==> src/rtl/rv32im_muldiv_unit_pkg.sv <==
// Shared definitions for the RV32IM multiply/divide unit: datapath width,
// FSM state encoding, operand-signedness and result-select encodings.
package rv32im_muldiv_unit_pkg;

  localparam int XLEN = 32;

  typedef enum logic [1:0] {
    ST_IDLE = 2'd0,
    ST_MUL  = 2'd1,
    ST_DIV  = 2'd2,
    ST_DONE = 2'd3
  } state_e;

  // sn[1] = rs1 signed, sn[0] = rs2 signed
  localparam logic [1:0] SN_SS = 2'b11;
  localparam logic [1:0] SN_SU = 2'b10;
  localparam logic [1:0] SN_UU = 2'b00;

  // m_sel[1] = multiply class, m_sel[0] = high word / remainder
  localparam logic [1:0] MSEL_MUL  = 2'b10;
  localparam logic [1:0] MSEL_MULH = 2'b11;
  localparam logic [1:0] MSEL_DIV  = 2'b00;
  localparam logic [1:0] MSEL_REM  = 2'b01;

  // Two's-complement negate when neg is set, pass-through otherwise.
  function automatic logic [XLEN-1:0] cond_neg(input logic [XLEN-1:0] v, input logic neg);
    return neg ? (~v + 1'b1) : v;
  endfunction

endpackage

==> src/rtl/rv32im_muldiv_unit_if.sv <==
// Request/response bundle between a pipeline and the multiply/divide unit.
interface rv32im_muldiv_unit_if;
  import rv32im_muldiv_unit_pkg::*;

  logic            start;
  logic            mul_en;
  logic            div_en;
  logic [1:0]      sn;
  logic [1:0]      m_sel;
  logic [XLEN-1:0] rs1;
  logic [XLEN-1:0] rs2;
  logic            flush;
  logic [XLEN-1:0] result;
  logic            busy;
  logic            done;

  modport master (
    output start, mul_en, div_en, sn, m_sel, rs1, rs2, flush,
    input  result, busy, done
  );

  modport slave (
    input  start, mul_en, div_en, sn, m_sel, rs1, rs2, flush,
    output result, busy, done
  );
endinterface

==> src/rtl/rv32im_div_core.sv <==
// Restoring unsigned divider: one quotient bit per cycle, 32 cycles.
// quo_o/rem_o present the value after the current iteration so the parent
// can capture the final result on the same edge that done_o is high.
module rv32im_div_core
  import rv32im_muldiv_unit_pkg::*;
(
  input  logic            clk,
  input  logic            rst_n,
  input  logic            start_i,
  input  logic            flush_i,
  input  logic [XLEN-1:0] dividend_i,
  input  logic [XLEN-1:0] divisor_i,
  output logic [XLEN-1:0] quo_o,
  output logic [XLEN-1:0] rem_o,
  output logic            done_o
);

  logic            busy_q;
  logic [4:0]      cnt_q;
  logic [XLEN-1:0] quo_q;
  logic [XLEN-1:0] rem_q;
  logic [XLEN-1:0] dvs_q;
  logic [XLEN:0]   shifted;
  logic [XLEN:0]   diff;
  logic            take;

  // One restoring step: shift in next dividend bit, subtract if it fits.
  always_comb begin
    shifted = {rem_q, quo_q[XLEN-1]};
    diff    = shifted - {1'b0, dvs_q};
    take    = ~diff[XLEN];
    rem_o   = take ? diff[XLEN-1:0] : shifted[XLEN-1:0];
    quo_o   = {quo_q[XLEN-2:0], take};
    done_o  = busy_q && (cnt_q == 5'd31);
  end

  // Iteration registers; the dividend shifts out of quo_q as quotient bits shift in.
  always_ff @(posedge clk or negedge rst_n) begin
    if (!rst_n) begin
      busy_q <= 1'b0;
      cnt_q  <= '0;
      quo_q  <= '0;
      rem_q  <= '0;
      dvs_q  <= '0;
    end else if (flush_i) begin
      busy_q <= 1'b0;
      cnt_q  <= '0;
    end else if (start_i) begin
      busy_q <= 1'b1;
      cnt_q  <= '0;
      quo_q  <= dividend_i;
      rem_q  <= '0;
      dvs_q  <= divisor_i;
    end else if (busy_q) begin
      quo_q <= quo_o;
      rem_q <= rem_o;
      cnt_q <= cnt_q + 5'd1;
      if (cnt_q == 5'd31) busy_q <= 1'b0;
    end
  end

endmodule

==> src/rtl/rv32im_muldiv_unit.sv <==
// RV32IM M-extension execution unit: single-cycle multiply, 32-cycle
// restoring divide with the divide-by-zero and signed-overflow cases
// resolved immediately at acceptance.
module rv32im_muldiv_unit #(
  parameter int XLEN = 32
) (
  input logic               clk,
  input logic               rst_n,
  rv32im_muldiv_unit_if.slave bus
);
  import rv32im_muldiv_unit_pkg::*;

  state_e            state_q, state_d;
  logic [XLEN-1:0]   a_q, a_d, b_q, b_d, result_q, result_d;
  logic [1:0]        sn_q, sn_d;
  logic              hi_q, hi_d, negq_q, negq_d, negr_q, negr_d;
  logic              accept, neg_a, neg_b, div_zero, div_ovf, div_start;
  logic [XLEN-1:0]   mag_a, mag_b, dc_quo, dc_rem;
  logic              dc_done;
  logic [2*XLEN-1:0] ax, bx, prod;
  logic              unused_msel;

  // m_sel[1] duplicates mul_en; the class is taken from the enables.
  assign unused_msel = bus.m_sel[1];

  // Operand extension per signedness, divide magnitudes and special cases.
  always_comb begin
    ax       = {{XLEN{sn_q[1] & a_q[XLEN-1]}}, a_q};
    bx       = {{XLEN{sn_q[0] & b_q[XLEN-1]}}, b_q};
    prod     = ax * bx;
    neg_a    = bus.sn[1] & bus.rs1[XLEN-1];
    neg_b    = bus.sn[0] & bus.rs2[XLEN-1];
    mag_a    = cond_neg(bus.rs1, neg_a);
    mag_b    = cond_neg(bus.rs2, neg_b);
    div_zero = (bus.rs2 == '0);
    div_ovf  = (bus.sn == SN_SS) && (bus.rs1 == {1'b1, {(XLEN-1){1'b0}}}) && (bus.rs2 == '1);
    accept   = bus.start && !bus.flush && (bus.mul_en ^ bus.div_en) &&
               ((state_q == ST_IDLE) || (state_q == ST_DONE));
  end

  // Next-state, operand capture and result selection.
  always_comb begin
    state_d   = state_q;
    result_d  = result_q;
    a_d       = a_q;
    b_d       = b_q;
    sn_d      = sn_q;
    hi_d      = hi_q;
    negq_d    = negq_q;
    negr_d    = negr_q;
    div_start = 1'b0;
    case (state_q)
      ST_MUL: begin
        state_d  = ST_DONE;
        result_d = hi_q ? prod[2*XLEN-1:XLEN] : prod[XLEN-1:0];
      end
      ST_DIV: begin
        if (dc_done) begin
          state_d  = ST_DONE;
          result_d = hi_q ? cond_neg(dc_rem, negr_q) : cond_neg(dc_quo, negq_q);
        end
      end
      ST_DONE: state_d = ST_IDLE;
      default: ;
    endcase
    if (accept) begin
      a_d    = bus.rs1;
      b_d    = bus.rs2;
      sn_d   = bus.sn;
      hi_d   = bus.m_sel[0];
      negq_d = neg_a ^ neg_b;
      negr_d = neg_a;
      if (bus.mul_en) begin
        state_d = ST_MUL;
      end else if (div_zero) begin
        state_d  = ST_DONE;
        result_d = bus.m_sel[0] ? bus.rs1 : '1;
      end else if (div_ovf) begin
        state_d  = ST_DONE;
        result_d = bus.m_sel[0] ? '0 : {1'b1, {(XLEN-1){1'b0}}};
      end else begin
        state_d   = ST_DIV;
        div_start = 1'b1;
      end
    end
    if (bus.flush) begin
      state_d  = ST_IDLE;
      result_d = result_q;
    end
  end

  // State, result and captured-operand registers.
  always_ff @(posedge clk or negedge rst_n) begin
    if (!rst_n) begin
      state_q  <= ST_IDLE;
      result_q <= '0;
      a_q      <= '0;
      b_q      <= '0;
      sn_q     <= '0;
      hi_q     <= 1'b0;
      negq_q   <= 1'b0;
      negr_q   <= 1'b0;
    end else begin
      state_q  <= state_d;
      result_q <= result_d;
      a_q      <= a_d;
      b_q      <= b_d;
      sn_q     <= sn_d;
      hi_q     <= hi_d;
      negq_q   <= negq_d;
      negr_q   <= negr_d;
    end
  end

  rv32im_div_core u_div_core (
    .clk        (clk),
    .rst_n      (rst_n),
    .start_i    (div_start),
    .flush_i    (bus.flush),
    .dividend_i (mag_a),
    .divisor_i  (mag_b),
    .quo_o      (dc_quo),
    .rem_o      (dc_rem),
    .done_o     (dc_done)
  );

  assign bus.result = result_q;
  assign bus.busy   = (state_q == ST_MUL) || (state_q == ST_DIV);
  assign bus.done   = (state_q == ST_DONE);

endmodule
==> src/flat_wrapper.sv <==
// flat-port wrapper written by rule: the top's interface ports become plain ports
module rv32im_muldiv_unit_flat import rv32im_muldiv_unit_pkg::*;
#(
  parameter int XLEN = 32
)
  (clk, rst_n, bus_start, bus_mul_en, bus_div_en, bus_sn, bus_m_sel, bus_rs1, bus_rs2, bus_flush, bus_result, bus_busy, bus_done);
  rv32im_muldiv_unit_if bus_i ();
  input logic clk;
  input logic rst_n;
  input wire logic [$bits(bus_i.start)-1:0] bus_start;
  input wire logic [$bits(bus_i.mul_en)-1:0] bus_mul_en;
  input wire logic [$bits(bus_i.div_en)-1:0] bus_div_en;
  input wire logic [$bits(bus_i.sn)-1:0] bus_sn;
  input wire logic [$bits(bus_i.m_sel)-1:0] bus_m_sel;
  input wire logic [$bits(bus_i.rs1)-1:0] bus_rs1;
  input wire logic [$bits(bus_i.rs2)-1:0] bus_rs2;
  input wire logic [$bits(bus_i.flush)-1:0] bus_flush;
  output wire logic [$bits(bus_i.result)-1:0] bus_result;
  output wire logic [$bits(bus_i.busy)-1:0] bus_busy;
  output wire logic [$bits(bus_i.done)-1:0] bus_done;
  assign bus_i.start = bus_start;
  assign bus_i.mul_en = bus_mul_en;
  assign bus_i.div_en = bus_div_en;
  assign bus_i.sn = bus_sn;
  assign bus_i.m_sel = bus_m_sel;
  assign bus_i.rs1 = bus_rs1;
  assign bus_i.rs2 = bus_rs2;
  assign bus_i.flush = bus_flush;
  assign bus_result = bus_i.result;
  assign bus_busy = bus_i.busy;
  assign bus_done = bus_i.done;
  rv32im_muldiv_unit #(.XLEN(XLEN)) u_core (.clk(clk), .rst_n(rst_n), .bus(bus_i));
endmodule
==> config.mk <==
export PLATFORM = asap7
export DESIGN_NAME = rv32im_muldiv_unit_flat
export DESIGN_NICKNAME = d
export VERILOG_FILES = /design/src/rtl/rv32im_muldiv_unit_pkg.sv /design/src/rtl/rv32im_muldiv_unit_if.sv /design/src/rtl/rv32im_div_core.sv /design/src/rtl/rv32im_muldiv_unit.sv /design/src/flat_wrapper.sv
export SDC_FILE = /design/constraint.sdc
export NUM_CORES = 2
export LEC_CHECK = 0
export BUFFER_PORTS_ARGS = -buffer_cell BUFx3_ASAP7_75t_R
export CELL_PAD_IN_SITES_DETAIL_PLACEMENT = 2
export CELL_PAD_IN_SITES_GLOBAL_PLACEMENT = 2
export CORE_MARGIN = 0.5
export CORE_UTILIZATION = 38
export CORNER = BC
export CTS_BUF_LIST = BUFx4_ASAP7_75t_R BUFx8_ASAP7_75t_R
export DETAILED_ROUTE_END_ITERATION = 16
export HOLD_SLACK_MARGIN = 10.0
export PLACE_DENSITY_LB_ADDON = 0.1
export SYNTH_ARGS = -nofsm -noshare
export SYNTH_HDL_FRONTEND = slang
export SYNTH_SLANG_ARGS = --single-unit
==> constraint.sdc <==
# times in ps, capacitances in fF
create_clock -name clk -period 875 [get_ports clk]
set_input_delay 175 -clock clk [delete_from_list [all_inputs] [get_ports clk]]
set_output_delay 175 -clock clk [all_outputs]
set_load 1 [all_outputs]
==> impl_results.md <==
- Sequential element share of the synthesized area: roughly a tenth
- Leftover overflow at the end of global routing: 0
- Data arrival time of the critical path: a little over 900 ps
- Number of endpoints failing setup at the final stage: 0
- Worst setup path class: reg -> reg
- Relative slew margins: about a fifth
- Number of placed instances, taps included: a little over 8000
- Antenna diode count: 0
- Remaining design rule violation count: 0
- Critical path data required time: ~930 ps
- Reported max-cap violation count: 0
- CP max stage delay: 59 ps
- Final hold viol count: 0
- Antenna viol nets, final: 0
- Clock Latency Late Sink: around 76 ps
- Crit path capture type: flop
- Dpl cell area: around 850 sq um
- DR vias/cell: 7.54
- Ranking of synthesized cells by area: FAx1_ASAP7_75t_R (26%), NOR2x1_ASAP7_75t_R (12%), INVx1_ASAP7_75t_R (11%)
- Wire per inst: 3.19 microns
- Clock-pin slew on the worst setup and hold paths: about 12 ps
- Share of the clock period used by the worst path after layout: between 90 and 100%
- Synth cell types: 44
- Via count of the first global-routing pass: 59600
- Core area: between 0.002 and 0.0025 sq mm
- Cell Count, Final, Fillers Out: between 8000 and 9000
- Worst hold slack: 39.5 ps
- HPWL Detailed: between 20000 and 25000 microns
- Biggest fanout along the worst timing path: 13
- Fraction of registers with async set/reset: 100%
- Total number of placement rows: 170
- CTS tree: built
- Router iterations before antenna repair: 5
- Most instantiated flip-flop cell in the synthesis netlist: DFFASRHQNx1_ASAP7_75t_R
- Level count of the clock H-tree: 1
- Gp weighted congestion: between 0.6 and 0.7
- Gate count of the mapped netlist: 7383
- Min-Delay Path Class: reg -> reg
- Fmax: 1.15 GHz
- Non-Filler Cell Area, Final: 864 sq um
- IO buf count: between 100 and 150
- Global-route wire length before repair: ~38000 microns
- GR Util All Layers: approximately 14%
- Count of clock tree sinks: 205
- Post-route minimum period: a little under 900 ps
- Dominant cell type by area after synthesis: FAx1_ASAP7_75t_R
- Register-to-Register Setup Slack: about 6.5 ps
- Signed area change from the synthesized netlist to the final layout: 6.77%
- Sum of routed wire length over all layers: roughly 26000 microns
- Number of buffers on the longest clock path: 3
- # fillers: ~14000
- I/O pin total: around 110
- Initial drt markers: 1253
- Die Ht: roughly 47 microns
- Final Net Count: between 8000 and 9000
- Total of flip-flops plus latches after synthesis: between 200 and 250
- Share of final-layout standard cells stronger than drive strength 1: about 28%
- Die area: between 0.002 and 0.0025 sq mm
- Crit-path slowest cell: DFFASRHQNx1_ASAP7_75t_R
- FF/Latch Area: a little under 80 sq um
- Share of the synthesized area in the top cell type: 25.8%
- Width of the die: between 40 and 50 microns
- Fin worst setup slack: about 6.5 ps
- Post-synth design cell area: between 800 and 900 sq um
- TritonCTS Buffers: 31
- Least-Margin Pin Slew: between 200 and 300 ps
- Outcome: finished clean
- Total of warnings raised by yosys: 1
- Multi-input gate area in the final layout: slightly above 600 sq um
- Total via count after detailed routing: 61800
- Initial Utilization: between 30% and 40%
- Clock tree root driver cell: BUFx8_ASAP7_75t_R
- Hold_buf cts: 0
- Startpoint kind of the worst setup timing path: flop
- Pre-CTS setup slack: -33.1 ps
- Final setup skew: slightly above 10 ps
- Average instance area after synthesis: roughly 0.11 sq um
- Unrepaired setup endpoints after global routing: true
- Pin count of the biggest net entering global routing: 74
- Final number of max-transition violations: 0
worst paths after layout:
kind                                  startpoint                           to  cells past startpoint
min reg2reg                u_core.bus.result[12]        u_core.bus.result[12]                      1
min                        u_core.bus.result[12]        u_core.bus.result[12]                      1
max in group asynchronous                  rst_n   u_core.u_div_core.quo_q[8]                      2
max reg2reg                        u_core.b_q[1]        u_core.bus.result[30]                     33
max                                u_core.b_q[1]        u_core.bus.result[30]                     33
min in group asynchronous                  rst_n  u_core.u_div_core.quo_q[18]                      1
per-stage QoR:
step	TNS, ps	util [%]
floorplan	-39.5	-
global placement	-205	40.0
detailed placement	-292	40.0
CTS	0	40.5
global route	-159	40.9
finish	0	40.9
metal layers:
layer	wire length (microns)	part of all wire, %	track usage (%)
M7	2	0.0076	0
M6	1	0.0038	0
M5	289	1.1	1.04
M4	2150	8.2	2.43
M3	13500	52	30.5
M2	10200	39	34.2
synthesized netlist by cell type (12+ instances only):
cell                     number
INVx1_ASAP7_75t_R          1944
NOR2x1_ASAP7_75t_R         1084
FAx1_ASAP7_75t_R           1021
BUFx2_ASAP7_75t_R           404
XNOR2x2_ASAP7_75t_R         349
AO21x1_ASAP7_75t_R          280
OR2x2_ASAP7_75t_R           256
XOR2x2_ASAP7_75t_R          208
AND2x2_ASAP7_75t_R          206
DFFASRHQNx1_ASAP7_75t_R     205
NAND2x1_ASAP7_75t_R         195
OA21x2_ASAP7_75t_R          190
OR3x1_ASAP7_75t_R           150
MAJx2_ASAP7_75t_R           132
AND3x1_ASAP7_75t_R          130
OA211x2_ASAP7_75t_R         120
OAI21x1_ASAP7_75t_R         100
AOI21x1_ASAP7_75t_R          65
AND4x1_ASAP7_75t_R           48
OR4x1_ASAP7_75t_R            48
AO22x1_ASAP7_75t_R           37
AO221x1_ASAP7_75t_R          28
OA31x2_ASAP7_75t_R           22
AND5x1_ASAP7_75t_R           18
AOI211x1_ASAP7_75t_R         17
AO31x2_ASAP7_75t_R           12
AO32x1_ASAP7_75t_R           12
AOI22x1_ASAP7_75t_R          12
NOR3x1_ASAP7_75t_R           12
OR5x1_ASAP7_75t_R            12
what timing repair did:
| action | CTS | global route |
|---|---|---|
| gates resized for setup | 1 | 36 |
| setup buffers | 20 | 77 |
| gates cloned | 0 | 2 |
| pin swaps | 11 | 94 |
| setup endpoints to repair | 14 | 28 |
critical path: cells and delay by family, from the launching register on:
family | cells | cell delay, ps
and+or+nand+nor | 9 | 173
AOI/OAI and AO/OA | 11 | 253
buffers and inverters | 4 | 79
xor gates and xnor gates | 2 | 59
DFF | 1 | 59
adders and majority gates | 7 | 215
kinds of logic after synthesis:
group           count (synthesis)  share of synthesized area [%]
buf+inv                      2361                           14.3
simple gates                 2167                           23.9
fa+ha+maj                    1153                           27.9
compound gates                939                           13.3
xor+xnor                      557                           11.0
flops                         205                           9.60
other cells                     1                        0.00541
final cells by class:
| type | count | share of cell area, % |
|---|---|---|
| Multi-Input combinational cell | 4816 | 71.3 |
| Tap cell | 426 | 1.44 |
| Inverter | 1945 | 9.86 |
| Sequential cell | 205 | 8.99 |
| Timing Repair Buffer | 547 | 6.40 |
| Clock inverter | 14 | 0.118 |
| Clock buffer | 42 | 0.825 |
| Tie cell | 205 | 1.04 |
registers in the layout, indices dropped and copies added, names as in the netlist, 2 cells and up:
name,flops
u_core.u_div_core.quo_q,32
u_core.state_q,2
u_core.bus.result,32
u_core.u_div_core.cnt_q,5
u_core.b_q,32
u_core.sn_q,2
u_core.u_div_core.rem_q,32
u_core.a_q,32
u_core.u_div_core.dvs_q,32
placed cells by master, fill, tap and decap left out, types with 37 or more instances in the layout:
master                   count
AND2x2_ASAP7_75t_R         203
OA211x2_ASAP7_75t_R        120
TIEHIx1_ASAP7_75t_R        205
OR2x2_ASAP7_75t_R          256
BUFx8_ASAP7_75t_R           39
BUFx3_ASAP7_75t_R          424
OR3x1_ASAP7_75t_R          150
OR4x1_ASAP7_75t_R           48
AOI21x1_ASAP7_75t_R         65
NAND2x1_ASAP7_75t_R        193
OA21x2_ASAP7_75t_R         190
AND3x1_ASAP7_75t_R         130
XOR2x2_ASAP7_75t_R         208
AO22x1_ASAP7_75t_R          37
MAJx2_ASAP7_75t_R          132
OAI21x1_ASAP7_75t_R        100
AND4x1_ASAP7_75t_R          46
AO21x1_ASAP7_75t_R         277
INVx1_ASAP7_75t_R         1940
FAx1_ASAP7_75t_R          1021
XNOR2x2_ASAP7_75t_R        349
DFFASRHQNx1_ASAP7_75t_R    205
NOR2x1_ASAP7_75t_R        1080
BUFx6f_ASAP7_75t_R         112
Power is not shown: default switching activity piles up to over one toggle a cycle in this logic, so the estimate is an artifact.
